<file path="src/rtl/bus_arbiter_rr.sv">
// Two-master round-robin arbiter for the SoC simple bus.
// Holds one slave access outstanding at a time, returns the slave
// response to the owning master one cycle after completion, and ends
// a hung slave access with an error response after a fixed timeout.
module bus_arbiter_rr #(
  parameter int              ADDR_W         = 32,
  parameter int              DATA_W         = 32,
  parameter int              TIMEOUT_CYCLES = 1024,
  parameter logic [DATA_W-1:0] ERR_RDATA    = 32'hDEADBEEF
) (
  input  logic                clk,
  input  logic                rst,
  input  logic                m0_req,
  input  logic                m0_we,
  input  logic [ADDR_W-1:0]   m0_addr,
  input  logic [DATA_W-1:0]   m0_wdata,
  input  logic [DATA_W/8-1:0] m0_be,
  output logic                m0_ready,
  output logic [DATA_W-1:0]   m0_rdata,
  output logic                m0_err,
  input  logic                m1_req,
  input  logic                m1_we,
  input  logic [ADDR_W-1:0]   m1_addr,
  input  logic [DATA_W-1:0]   m1_wdata,
  input  logic [DATA_W/8-1:0] m1_be,
  output logic                m1_ready,
  output logic [DATA_W-1:0]   m1_rdata,
  output logic                m1_err,
  output logic                s_req,
  output logic                s_we,
  output logic [ADDR_W-1:0]   s_addr,
  output logic [DATA_W-1:0]   s_wdata,
  output logic [DATA_W/8-1:0] s_be,
  input  logic                s_ready,
  input  logic [DATA_W-1:0]   s_rdata,
  output logic                owner
);

  localparam int BE_W = DATA_W / 8;
  localparam int TW   = (TIMEOUT_CYCLES > 2) ? $clog2(TIMEOUT_CYCLES) : 1;
  // Last timer value before the access is declared hung
  localparam logic [TW-1:0] TMAX = TW'(TIMEOUT_CYCLES - 1);

  typedef enum logic [1:0] {IDLE, BUSY, RESP} state_t;

  state_t          state;
  state_t          state_nx;
  logic            grant0;
  logic            grant1;
  logic            last_grant;
  logic [TW-1:0]   timer;
  logic [DATA_W-1:0] rdata_q;
  logic            err_q;

  // State register
  always_ff @(posedge clk) begin
    if (rst) state <= IDLE;
    else     state <= state_nx;
  end

  // Next-state logic; the round-robin pick favours whoever was not granted last
  always_comb begin
    state_nx = state;
    grant0   = 1'b0;
    grant1   = 1'b0;
    case (state)
      IDLE: begin
        if (m0_req && (!m1_req || last_grant)) grant0 = 1'b1;
        else if (m1_req)                       grant1 = 1'b1;
        if (grant0 || grant1) state_nx = BUSY;
      end
      BUSY: begin
        // A late s_ready on the expiry cycle still counts as success
        if (s_ready || timer == TMAX) state_nx = RESP;
      end
      RESP:    state_nx = IDLE;
      default: state_nx = IDLE;
    endcase
  end

  // Outputs: slave request during BUSY, one-cycle response pulse in RESP
  always_comb begin
    s_req    = (state == BUSY);
    m0_ready = (state == RESP) && !owner;
    m1_ready = (state == RESP) &&  owner;
    m0_rdata = m0_ready ? rdata_q : '0;
    m1_rdata = m1_ready ? rdata_q : '0;
    m0_err   = m0_ready ? err_q : 1'b0;
    m1_err   = m1_ready ? err_q : 1'b0;
  end

  // Latch the winner's request, run the timeout counter, capture the response
  always_ff @(posedge clk) begin
    if (rst) begin
      s_we       <= 1'b0;
      s_addr     <= '0;
      s_wdata    <= '0;
      s_be       <= '0;
      owner      <= 1'b0;
      last_grant <= 1'b1;
      timer      <= '0;
      rdata_q    <= '0;
      err_q      <= 1'b0;
    end else begin
      case (state)
        IDLE: begin
          if (grant0 || grant1) begin
            s_we       <= grant1 ? m1_we    : m0_we;
            s_addr     <= grant1 ? m1_addr  : m0_addr;
            s_wdata    <= grant1 ? m1_wdata : m0_wdata;
            s_be       <= grant1 ? m1_be    : m0_be;
            owner      <= grant1;
            last_grant <= grant1;
            timer      <= '0;
          end
        end
        BUSY: begin
          if (s_ready) begin
            rdata_q <= s_rdata;
            err_q   <= 1'b0;
          end else if (timer == TMAX) begin
            rdata_q <= ERR_RDATA;
            err_q   <= 1'b1;
          end else begin
            // Saturating: never advances past TMAX
            timer <= timer + TW'(1);
          end
        end
        default: ;
      endcase
    end
  end

  logic unused_be_w;
  assign unused_be_w = (BE_W == 0);

endmodule

</file>
<file path="config.mk">
export PLATFORM = ihp-sg13g2
export DESIGN_NAME = bus_arbiter_rr
export DESIGN_NICKNAME = d
export VERILOG_FILES = /design/src/rtl/bus_arbiter_rr.sv
export SDC_FILE = /design/constraint.sdc
export NUM_CORES = 1
export LEC_CHECK = 0
export ABC_AREA = 1
export BUFFER_PORTS_ARGS = -buffer_cell sg13g2_buf_2
export CORE_MARGIN = 24
export CORE_UTILIZATION = 44
export CTS_BUF_LIST = sg13g2_buf_8 sg13g2_buf_16
export CTS_CLUSTER_SIZE = 7
export DETAILED_ROUTE_END_ITERATION = 12
export PLACE_DENSITY_LB_ADDON = 0.2
export SLEW_MARGIN = 20
export SYNTH_ARGS = -nofsm -noshare
export SYNTH_HDL_FRONTEND = slang
export SYNTH_SLANG_ARGS = --single-unit
</file>
<file path="constraint.sdc">
create_clock -name clk -period 1.2 [get_ports clk]
set_input_delay 0.12 -clock clk [delete_from_list [all_inputs] [get_ports clk]]
set_output_delay 0.12 -clock clk [all_outputs]
set_load 0.01 [all_outputs]
</file>
==> results.ini, run 1 <==
[outcome]
status=complete, but fails checks
violations=fanout limit, setup timing

[worst_setup_path]
reg2reg_from=timer[0]
regToRegEndpoint=timer[5]
critPathMaxStageDelay_ns=0.19
path_common_cell=nor2_2
crit_family=buffers and inverters
startpoint=state[0]
rrSetupSlack_ns=-0.03
worst-path-max-fanout=8
cp_slowest_cell=dfrbpq_2
path_cells=inv_2, nand2_2, nor2_2, inv_4, buf_16, nor2_2, buf_2
worstSetupPathType=reg -> out
path_buf_inv=4
start_kind=flop
crit_required_ns=1.08
endpoint=m0_rdata[1]
crit_cells=7
reg2reg_depth=11
worst_ep_arrival_time_ns=1.18
endpoint_kind=output port

[timing]
fin_skew_ns=0.00861
drv_fanout=1
grt_setup_unrepaired=yes
setup_slack_ns=-0.103
relSlewSlack_pct=91.8
hold_violations=0
setup_viol=82
tightest_slew_ns=0.204
fin_crit_sh_pct=109
fmax_mhz=768
period_minus_slack_ns=1.30
drv_slew=0

[clocking]
clockBufferDepth=3
cts.sinks=116
numCtsBuffers=49
cts_root_buffer=buf_8
htreeDepth=5
path_clk_slew_ns=0.02
clk_latency_ns=0.37
cts_tree=done

[place]
pre_cts_slack_ns=-0.0210
dp.cells=1263
hpwl_um=26400
routabilityCongestion=0.599
port_buffers=313
place_area_um2=15300

[synth]
syn_area_um2=11100
syn_inst=789
ys_warn_count=1
ys.flop_type=dfrbpq_1
ys_ff_latch=116
synth.distinct_cells=19
ys_seq_area_share_pct=51.0
avgSynthCellArea_um2=14.1

[global_routing]
grt_pass1_vias=7241
grt_first_pass_wirelength_um=52300
grt_max_degree=17
grt_usage_pct=11.0
antenna_found_initial=0
grt.overflow.total=0

[run]
max-cap-violations=0

[finish]
finalInstanceArea_um2=19700
final_layout_size_suffix_gt1_share_pct=38.9
nFillCells=930
nets=1605
n_antenna_cell=0
regArea_um2=5690
multiInputGateArea_um2=4850
final_cells=1441
area_delta_synth_final_pct=76.6

[die]
die_area_um2=42900
die_x_um=207
io_pins=314
start_util_pct=45.2
rows=41
fp.dieH_um=207
core_region_area_um2=24600
taps=0

[drt]
ant_nets=0
routed_wirelength_um=39800
first_pass_iters=4
routed-wl-metal4_um=2650
wl_per_cell_um=27.6
wl_metal3_um=15800
route.detailed.drc=0
drt_first_iter_violations=498
drt-metal2-wl_um=21400
viasPerCell=5.17
num_vias=7444

[pwr]
peakVddDrop_mv=9.00
p_leak_nw=518
powerDensity_nw_per_um2=671

[hold_path]
hold_path_class=in -> reg

[worst min-delay path, cell delays in order]
cell	delay (ns)
buf_2	0.06
nand2b_1	0.08
nand3_1	0.05
o21ai_1	0.04
[report_power, final]
| group | internal (mW) | total, mW | switching (mW) |
|---|---|---|---|
| sequential | 5.68 | 5.79 | 0.110 |
| combinational | 0.903 | 1.81 | 0.903 |
| clock | 3.98 | 5.60 | 1.63 |
| total | 10.6 | 13.2 | 2.64 |
[placed cells by master (no fill, tap or decap), types with 2 or more instances in the layout]
| cell | count |
|---|---|
| buf_2 | 331 |
| dfrbpq_1 | 111 |
| o21ai_1 | 94 |
| nand3_1 | 82 |
| tiehi | 116 |
| buf_8 | 54 |
| nor3_1 | 3 |
| buf_16 | 24 |
| buf_4 | 4 |
| nor2_1 | 12 |
| dlygate4sd3_1 | 102 |
| nand2b_1 | 141 |
| nor3_2 | 2 |
| a21oi_1 | 4 |
| inv_4 | 2 |
| dfrbpq_2 | 5 |
| inv_2 | 2 |
| a21oi_2 | 35 |
| nand2_2 | 25 |
| buf_1 | 61 |
| nand2_1 | 23 |
| nor2_2 | 77 |
| inv_1 | 130 |
[how the worst min path moves through the flow]
stage	from	to	cells after the start
2_1_floorplan	s_rdata[17]	rdata_q[17]	2
3_3_place_gp	s_wdata[30]	s_wdata[30]	2
3_5_place_dp	s_be[1]	s_be[1]	2
4_1_cts	m1_wdata[24]	s_wdata[24]	4
5_1_grt	m1_wdata[24]	s_wdata[24]	4
6_report	m0_addr[4]	s_addr[4]	4
[stage by stage]
step,TNS (ns),hold WS [ns],util (%),power [mW]
2_1_floorplan,-1.24,0.230,-,6.51
3_3_place_gp,-0.00311,0.287,62.0,7.16
3_5_place_dp,-0.147,0.288,62.0,7.18
4_1_cts,-0.212,0.000434,76.0,13.0
5_1_grt,-13.15,-0.00185,79.9,13.6
6_report,-4.75,0.0164,79.9,13.2
[state kept, by name, indices dropped and copies added, names as in the netlist]
signal / cells
rdata_q: 32
s_addr: 32
s_wdata: 32
timer: 10
s_be: 4
state: 2
err_q: 1
last_grant: 1
owner: 1
s_we: 1
[synth_stat cells, types with 6 or more instances]
master	number	share of area (%)
a21oi_1	35	2.9
o21ai_1	94	7.7
nor2_1	83	5.4
buf_2	6	0.49
nand2_1	42	2.7
nand2b_1	141	11
dfrbpq_1	116	51
nand3_1	82	6.7
nor2_2	6	0.59
buf_1	42	2.7
nand2_2	6	0.59
inv_1	121	5.9
[logic make-up after synthesis]
logic type	after synthesis	synth area share, %
flops	116	51.0
compound gates	133	11.0
buf+inv	173	9.75
simple gates	366	28.1
other cells	1	0.0652
[layer usage]
metal	GRT usage, %	part of all wire [%]
Metal2	28.1	54
Metal3	16.2	40
Metal4	0.868	6.6
Metal5	0	0
[layout make-up]
| type | instances | area share, % |
|---|---|---|
| multi-input combinational | 499 | 24.7 |
| sequential | 116 | 28.9 |
| timing repair buffer | 527 | 30.7 |
| inverter | 121 | 3.42 |
| clock inverter | 13 | 0.360 |
| tie | 116 | 4.28 |
| clock buffer | 49 | 7.65 |
[repair_timing]
item,4_1_cts,5_1_grt
resized for setup,36,154
pin swaps,2,13
endpoints found under the hold margin,73,0
setup endpoints to repair,78,158
hold buffers,102,0
setup buffers,6,10
Power figures use the tool's default switching activity.
==> run 2: changes to the inputs <==
--- a/config.mk
+++ b/config.mk
@@ -13,6 +13,7 @@
 export CTS_CLUSTER_SIZE = 7
 export DETAILED_ROUTE_END_ITERATION = 12
 export PLACE_DENSITY_LB_ADDON = 0.2
+export RECOVER_POWER = 50
 export SLEW_MARGIN = 20
 export SYNTH_ARGS = -nofsm -noshare
 export SYNTH_HDL_FRONTEND = slang
==> run 2 against run 1 <==
  * The run still ends with fanout limit, setup timing unresolved
  * Fmax is 0.53% lower
  * Setup slack got worse by 0.0069 ns
  * Cell area fell by 0.66%
  * Total power shrank 0.39%
  * Critical endpoint unchanged
  * Largest cell class unchanged
  * Largest power group unchanged
==> results.ini, run 2 (synthesis results as in run 1) <==
[outcome]
status=complete, but fails checks
violations=fanout limit, setup timing

[worst_setup_path]
worst_ep_arrival_time_ns=1.19
crit_required_ns=1.08
start_kind=flop
worstSetupPathType=reg -> out
endpoint_kind=output port
worst-path-max-fanout=8

[clocking]
htreeDepth=5
path_clk_slew_ns=0.02
cts_root_buffer=buf_8
clockBufferDepth=3
numCtsBuffers=49
cts_tree=done
clk_latency_ns=0.37
cts.sinks=116

[die]
io_pins=314
die_area_um2=42900
die_x_um=207
core_region_area_um2=24600
start_util_pct=45.2
fp.dieH_um=207
taps=0
rows=41

[timing]
timing.hold.ws_ns=0.0157
drv_slew=0
grt_setup_unrepaired=yes
fin_tns_setup_ns=-4.91
hold_violations=0
tightest_slew_ns=0.207
period_minus_slack_ns=1.31
drv_fanout=1
fin_skew_ns=0.00926
fmax_mhz=764
setup_slack_ns=-0.110
relSlewSlack_pct=91.8
setup_viol=84
fin_crit_sh_pct=109

[finish]
area_delta_synth_final_pct=75.5
nFillCells=970
final_cell_mix=buf_2 (260), nand2b_1 (141), buf_1 (132)
finalInstanceArea_um2=19500
regArea_um2=5690
multiInputGateArea_um2=4850
finalCoreUtilization_pct=79.3
nets=1605
final_layout_size_suffix_gt1_share_pct=34.0
n_antenna_cell=0
final_common_cell=buf_2
top_regs=rdata_q (32), s_addr (32), s_wdata (32)

[global_routing]
grt_pass1_vias=7241
grt_first_pass_wirelength_um=52300
grt.overflow.total=0
grt_usage_pct=11.0
antenna_found_initial=0
grt_max_degree=17

[drt]
viasPerCell=5.18
num_vias=7466
first_pass_iters=4
wl_per_cell_um=27.6
maxUsedRoutingLayer=Metal5
routed-wl-metal4_um=2860
ant_nets=0
route.detailed.drc=0
drt-metal2-wl_um=21100
wl_metal3_um=15800
drt_first_iter_violations=463
routed_wirelength_um=39700

[place]
place_area_um2=15300
port_buffers=313
routabilityCongestion=0.599
hpwl_um=26400

[pwr]
power.total_mw=13.2
p_leak_nw=515
peakVddDrop_mv=12.9
powerDensity_nw_per_um2=673

[run]
max-cap-violations=0

[hold_path]
hold_path_class=in -> reg

## run 2: where the power goes
group / total, mW / switching [mW] / internal, mW
Clock: 5.61 / 1.63 / 3.98
Combinational: 1.76 / 0.901 / 0.855
Sequential: 5.79 / 0.106 / 5.68
Total: 13.2 / 2.63 / 10.5
## run 2: cell type report
| type | instances | share of cell area, % |
|---|---|---|
| sequential | 116 | 29.1 |
| clock inverter | 13 | 0.362 |
| inverter | 121 | 3.45 |
| tie | 116 | 4.31 |
| clock buffer | 49 | 7.70 |
| timing repair buffer | 527 | 30.2 |
| multi-input combinational | 499 | 24.8 |
## run 2: critical path: stages (launching register included)
cell and delay, ns:
dfrbpq_2 0.18, inv_2 0.04, nand2_2 0.07, nor2_2 0.13
inv_4 0.12, buf_16 0.11, nor2_2 0.06, buf_2 0.10
## run 2: stage by stage
stage               setup WS (ns)  instances
finish                     -0.110       1441
CTS                       -0.0136       1433
global placement         -0.00148       1263
detailed placement        -0.0210       1263
floorplan                 -0.0954        904
global route               -0.176       1441
## run 2: per-layer routing
layer	track usage (%)	vias up
Metal5	0	-
Metal4	0.868	4
Metal3	16.2	357
Metal2	28.1	3363
Metal1	-	3742
## run 2: path summary, 6_finish.rpt
path	startpoint	endpoint	slack [ns]	cells after the start
min reg2reg	s_wdata[7]	s_wdata[7]	0.29	2
max	state[0]	m0_rdata[1]	-0.11	7
min	m0_addr[4]	s_addr[4]	0.02	4
max reg2reg	timer[0]	timer[5]	-0.03	11
## run 2: what timing repair did
item / 4_1_cts / 5_1_grt
pin swaps: 2 / 13
resized for setup: 36 / 154
setup buffers: 6 / 10
endpoints found under the hold margin: 73 / 0
hold buffers: 102 / 0
endpoints found under the setup margin: 78 / 158
==> run 3: changes to the inputs <==
--- a/config.mk
+++ b/config.mk
@@ -5,7 +5,6 @@
 export SDC_FILE = /design/constraint.sdc
 export NUM_CORES = 1
 export LEC_CHECK = 0
-export ABC_AREA = 1
 export BUFFER_PORTS_ARGS = -buffer_cell sg13g2_buf_2
 export CORE_MARGIN = 24
 export CORE_UTILIZATION = 44
==> run 3 against run 2 <==
  * Synthesized area rose by 0.99%
  * Via count fell by 14%
  * Wire length fell by 16%
  * Non-clock buffer count fell by 73
  * Clock skew fell by 0.0013 ns
  * Total power fell by 2.4%
  * The flow still finishes with violations (fanout limit, setup timing)
  * Flip-flop and latch count did not move
  * Global-route usage fell by 1.2 points
  * Sequential share of layout area rose by 2.9 points
  * Core utilization fell by 7.8 points
  * Die area rose by 0.76%
  * Highest routed layer is now Metal4
==> results.ini, run 3 <==
[outcome]
status=complete, but fails checks
violations=fanout limit, setup timing

[worst_setup_path]
path_cells=buf_2, nor2b_2, and2_2, buf_2, and2_1, buf_2
worst-path-max-fanout=8
crit_family=simple AND/OR/NAND/NOR gates
crit_required_ns=1.08
worst_ep_arrival_time_ns=1.22
endpoint_kind=output port
path_buf_inv=3
path_common_cell=buf_2
worstSetupPathType=reg -> out
start_kind=flop
critPathMaxStageDelay_ns=0.20
cp_slowest_cell=and2_2

[clocking]
clk_latency_ns=0.37
clockBufferDepth=3
cts_root_buffer=buf_8
cts_tree=done
numCtsBuffers=49
htreeDepth=5
path_clk_slew_ns=0.02
cts.sinks=116

[drt]
num_vias=6423
wl_per_cell_um=26.4
viasPerCell=5.09
routed_wirelength_um=33300
route.detailed.drc=0
ant_nets=0
first_pass_iters=4
drt_first_iter_violations=248

[run]
max-cap-violations=0

[pwr]
p_leak_nw=593
powerDensity_nw_per_um2=724
peakVddDrop_mv=17.6

[synth]
syn_area_um2=11200
syn_inst=689
ys_ff_latch=116
synth_top_area_share_pct=50.5
synth.distinct_cells=28
ys_seq_area_share_pct=50.5
yosys-top-cells-count=nor2_1 (156), dfrbpq_1 (116), o21ai_1 (106), and2_1 (70), mux2_1 (69)
yosysMostFrequentCell=nor2_1
ys.flop_type=dfrbpq_1
ys_warn_count=1
avgSynthCellArea_um2=16.3
ys_top_cells_by_area=dfrbpq_1 (51%), mux2_1 (11%), nor2_1 (10%)
yosys.area.top_type=dfrbpq_1

[die]
die_x_um=208
io_pins=314
die_area_um2=43200
start_util_pct=45.4
core_region_area_um2=24800
taps=0
fp.dieH_um=208
rows=41

[finish]
final_layout_size_suffix_gt1_share_pct=29.6
top_regs=rdata_q (32), s_addr (32), s_wdata (32)
area_delta_synth_final_pct=57.7
final_cell_mix=buf_2 (266), nor2_1 (152), tiehi (116)
nFillCells=1148
multiInputGateArea_um2=4850
n_antenna_cell=0
nets=1427
final_common_cell=buf_2
finalCoreUtilization_pct=71.6
regArea_um2=5690

[timing]
fin_skew_ns=0.00799
tightest_slew_ns=0.182
grt_setup_unrepaired=yes
fin_tns_setup_ns=-6.31
timing.hold.ws_ns=0.0294
setup_slack_ns=-0.141
fmax_mhz=746
relSlewSlack_pct=92.7
hold_violations=0
drv_slew=0
period_minus_slack_ns=1.34
drv_fanout=1
setup_viol=66
fin_crit_sh_pct=112

[place]
hpwl_um=25900
routabilityCongestion=0.623
port_buffers=313
pre_cts_slack_ns=-0.0325

[global_routing]
grt_max_degree=17
grt_pass1_vias=6751
grt.overflow.total=0
antenna_found_initial=0
grt_usage_pct=9.77
grt_first_pass_wirelength_um=47200

[hold_path]
hold_path_class=in -> reg

==> run 3: changes by cell type in the layout (fill, tap and decap cells not counted), moves of 35 or more <==
| cell | delta |
|---|---|
| a21oi_2 | -35 |
| and2_1 | +67 |
| dlygate4sd3_1 | -69 |
| inv_1 | -90 |
| mux2_1 | +69 |
| nand2b_1 | -139 |
| nand3_1 | -76 |
| nor2_1 | +140 |
| nor2_2 | -71 |
==> run 3: timing repair <==
action | in CTS | in global routing
endpoints found under the hold margin | 33 | 0
pin swaps | 3 | 1
setup buffers | 5 | 5
gates resized for setup | 23 | 42
setup endpoints to repair | 95 | 136
hold buffers | 33 | 0
==> run 3: final timing paths <==
check	startpoint	endpoint	slack (ns)	cells after the start
max reg2reg	timer[7]	rdata_q[11]	0.04	6
min	m0_addr[25]	s_addr[25]	0.03	4
max	state[0]	m1_rdata[1]	-0.14	6
min reg2reg	rdata_q[7]	rdata_q[7]	0.30	2
==> run 3: cell families after synthesis <==
kind of cell / count (synthesis) / share of synthesized area, %
other: 1 / 0.0645
AND/OR/NAND/NOR: 261 / 18.7
multiplexers: 69 / 11.1
buffers and inverters: 86 / 6.63
flip-flops: 116 / 50.5
AO/OA/AOI/OAI: 156 / 12.9
==> run 3: metal layers <==
| metal | wire (um) | GRT usage, % | vias to the layer above | part of all wire [%] |
|---|---|---|---|---|
| Metal2 | 17600 | 23.7 | 2941 | 53 |
| Metal1 | - | - | 3400 | - |
| Metal4 | 370 | 0 | 0 | 1.1 |
| Metal3 | 15400 | 16.2 | 82 | 46 |
| Metal5 | 0 | 0 | - | 0 |
==> run 3: cell type report <==
type / instances / area share [%]
Clock inverter: 12 / 0.368
Clock buffer: 49 / 8.48
Multi-Input combinational cell: 486 / 27.4
Tie cell: 116 / 4.75
Sequential cell: 116 / 32.1
Inverter: 29 / 0.901
Timing Repair Buffer: 454 / 26.1
==> run 3: metrics by stage <==
| stage | cell area [um2] | cells | power, mW |
|---|---|---|---|
| floorplan | 12100 | 804 | 6.52 |
| global placement | 15300 | 1159 | 7.18 |
| detailed placement | 15300 | 1159 | 7.21 |
| CTS | 17500 | 1258 | 12.9 |
| global route | 17700 | 1262 | 13.3 |
| finish | 17700 | 1262 | 12.8 |
==> run 3: worst min-delay path, stage by stage <==
cell    delay, ns
buf_2        0.05
mux2_1       0.08
nor2_1       0.03
nor2_1       0.05
==> run 3: where the power goes <==
part           switching [mW]  internal [mW]
sequential              0.122           5.65
combinational           0.746          0.766
clock                    1.58           3.97
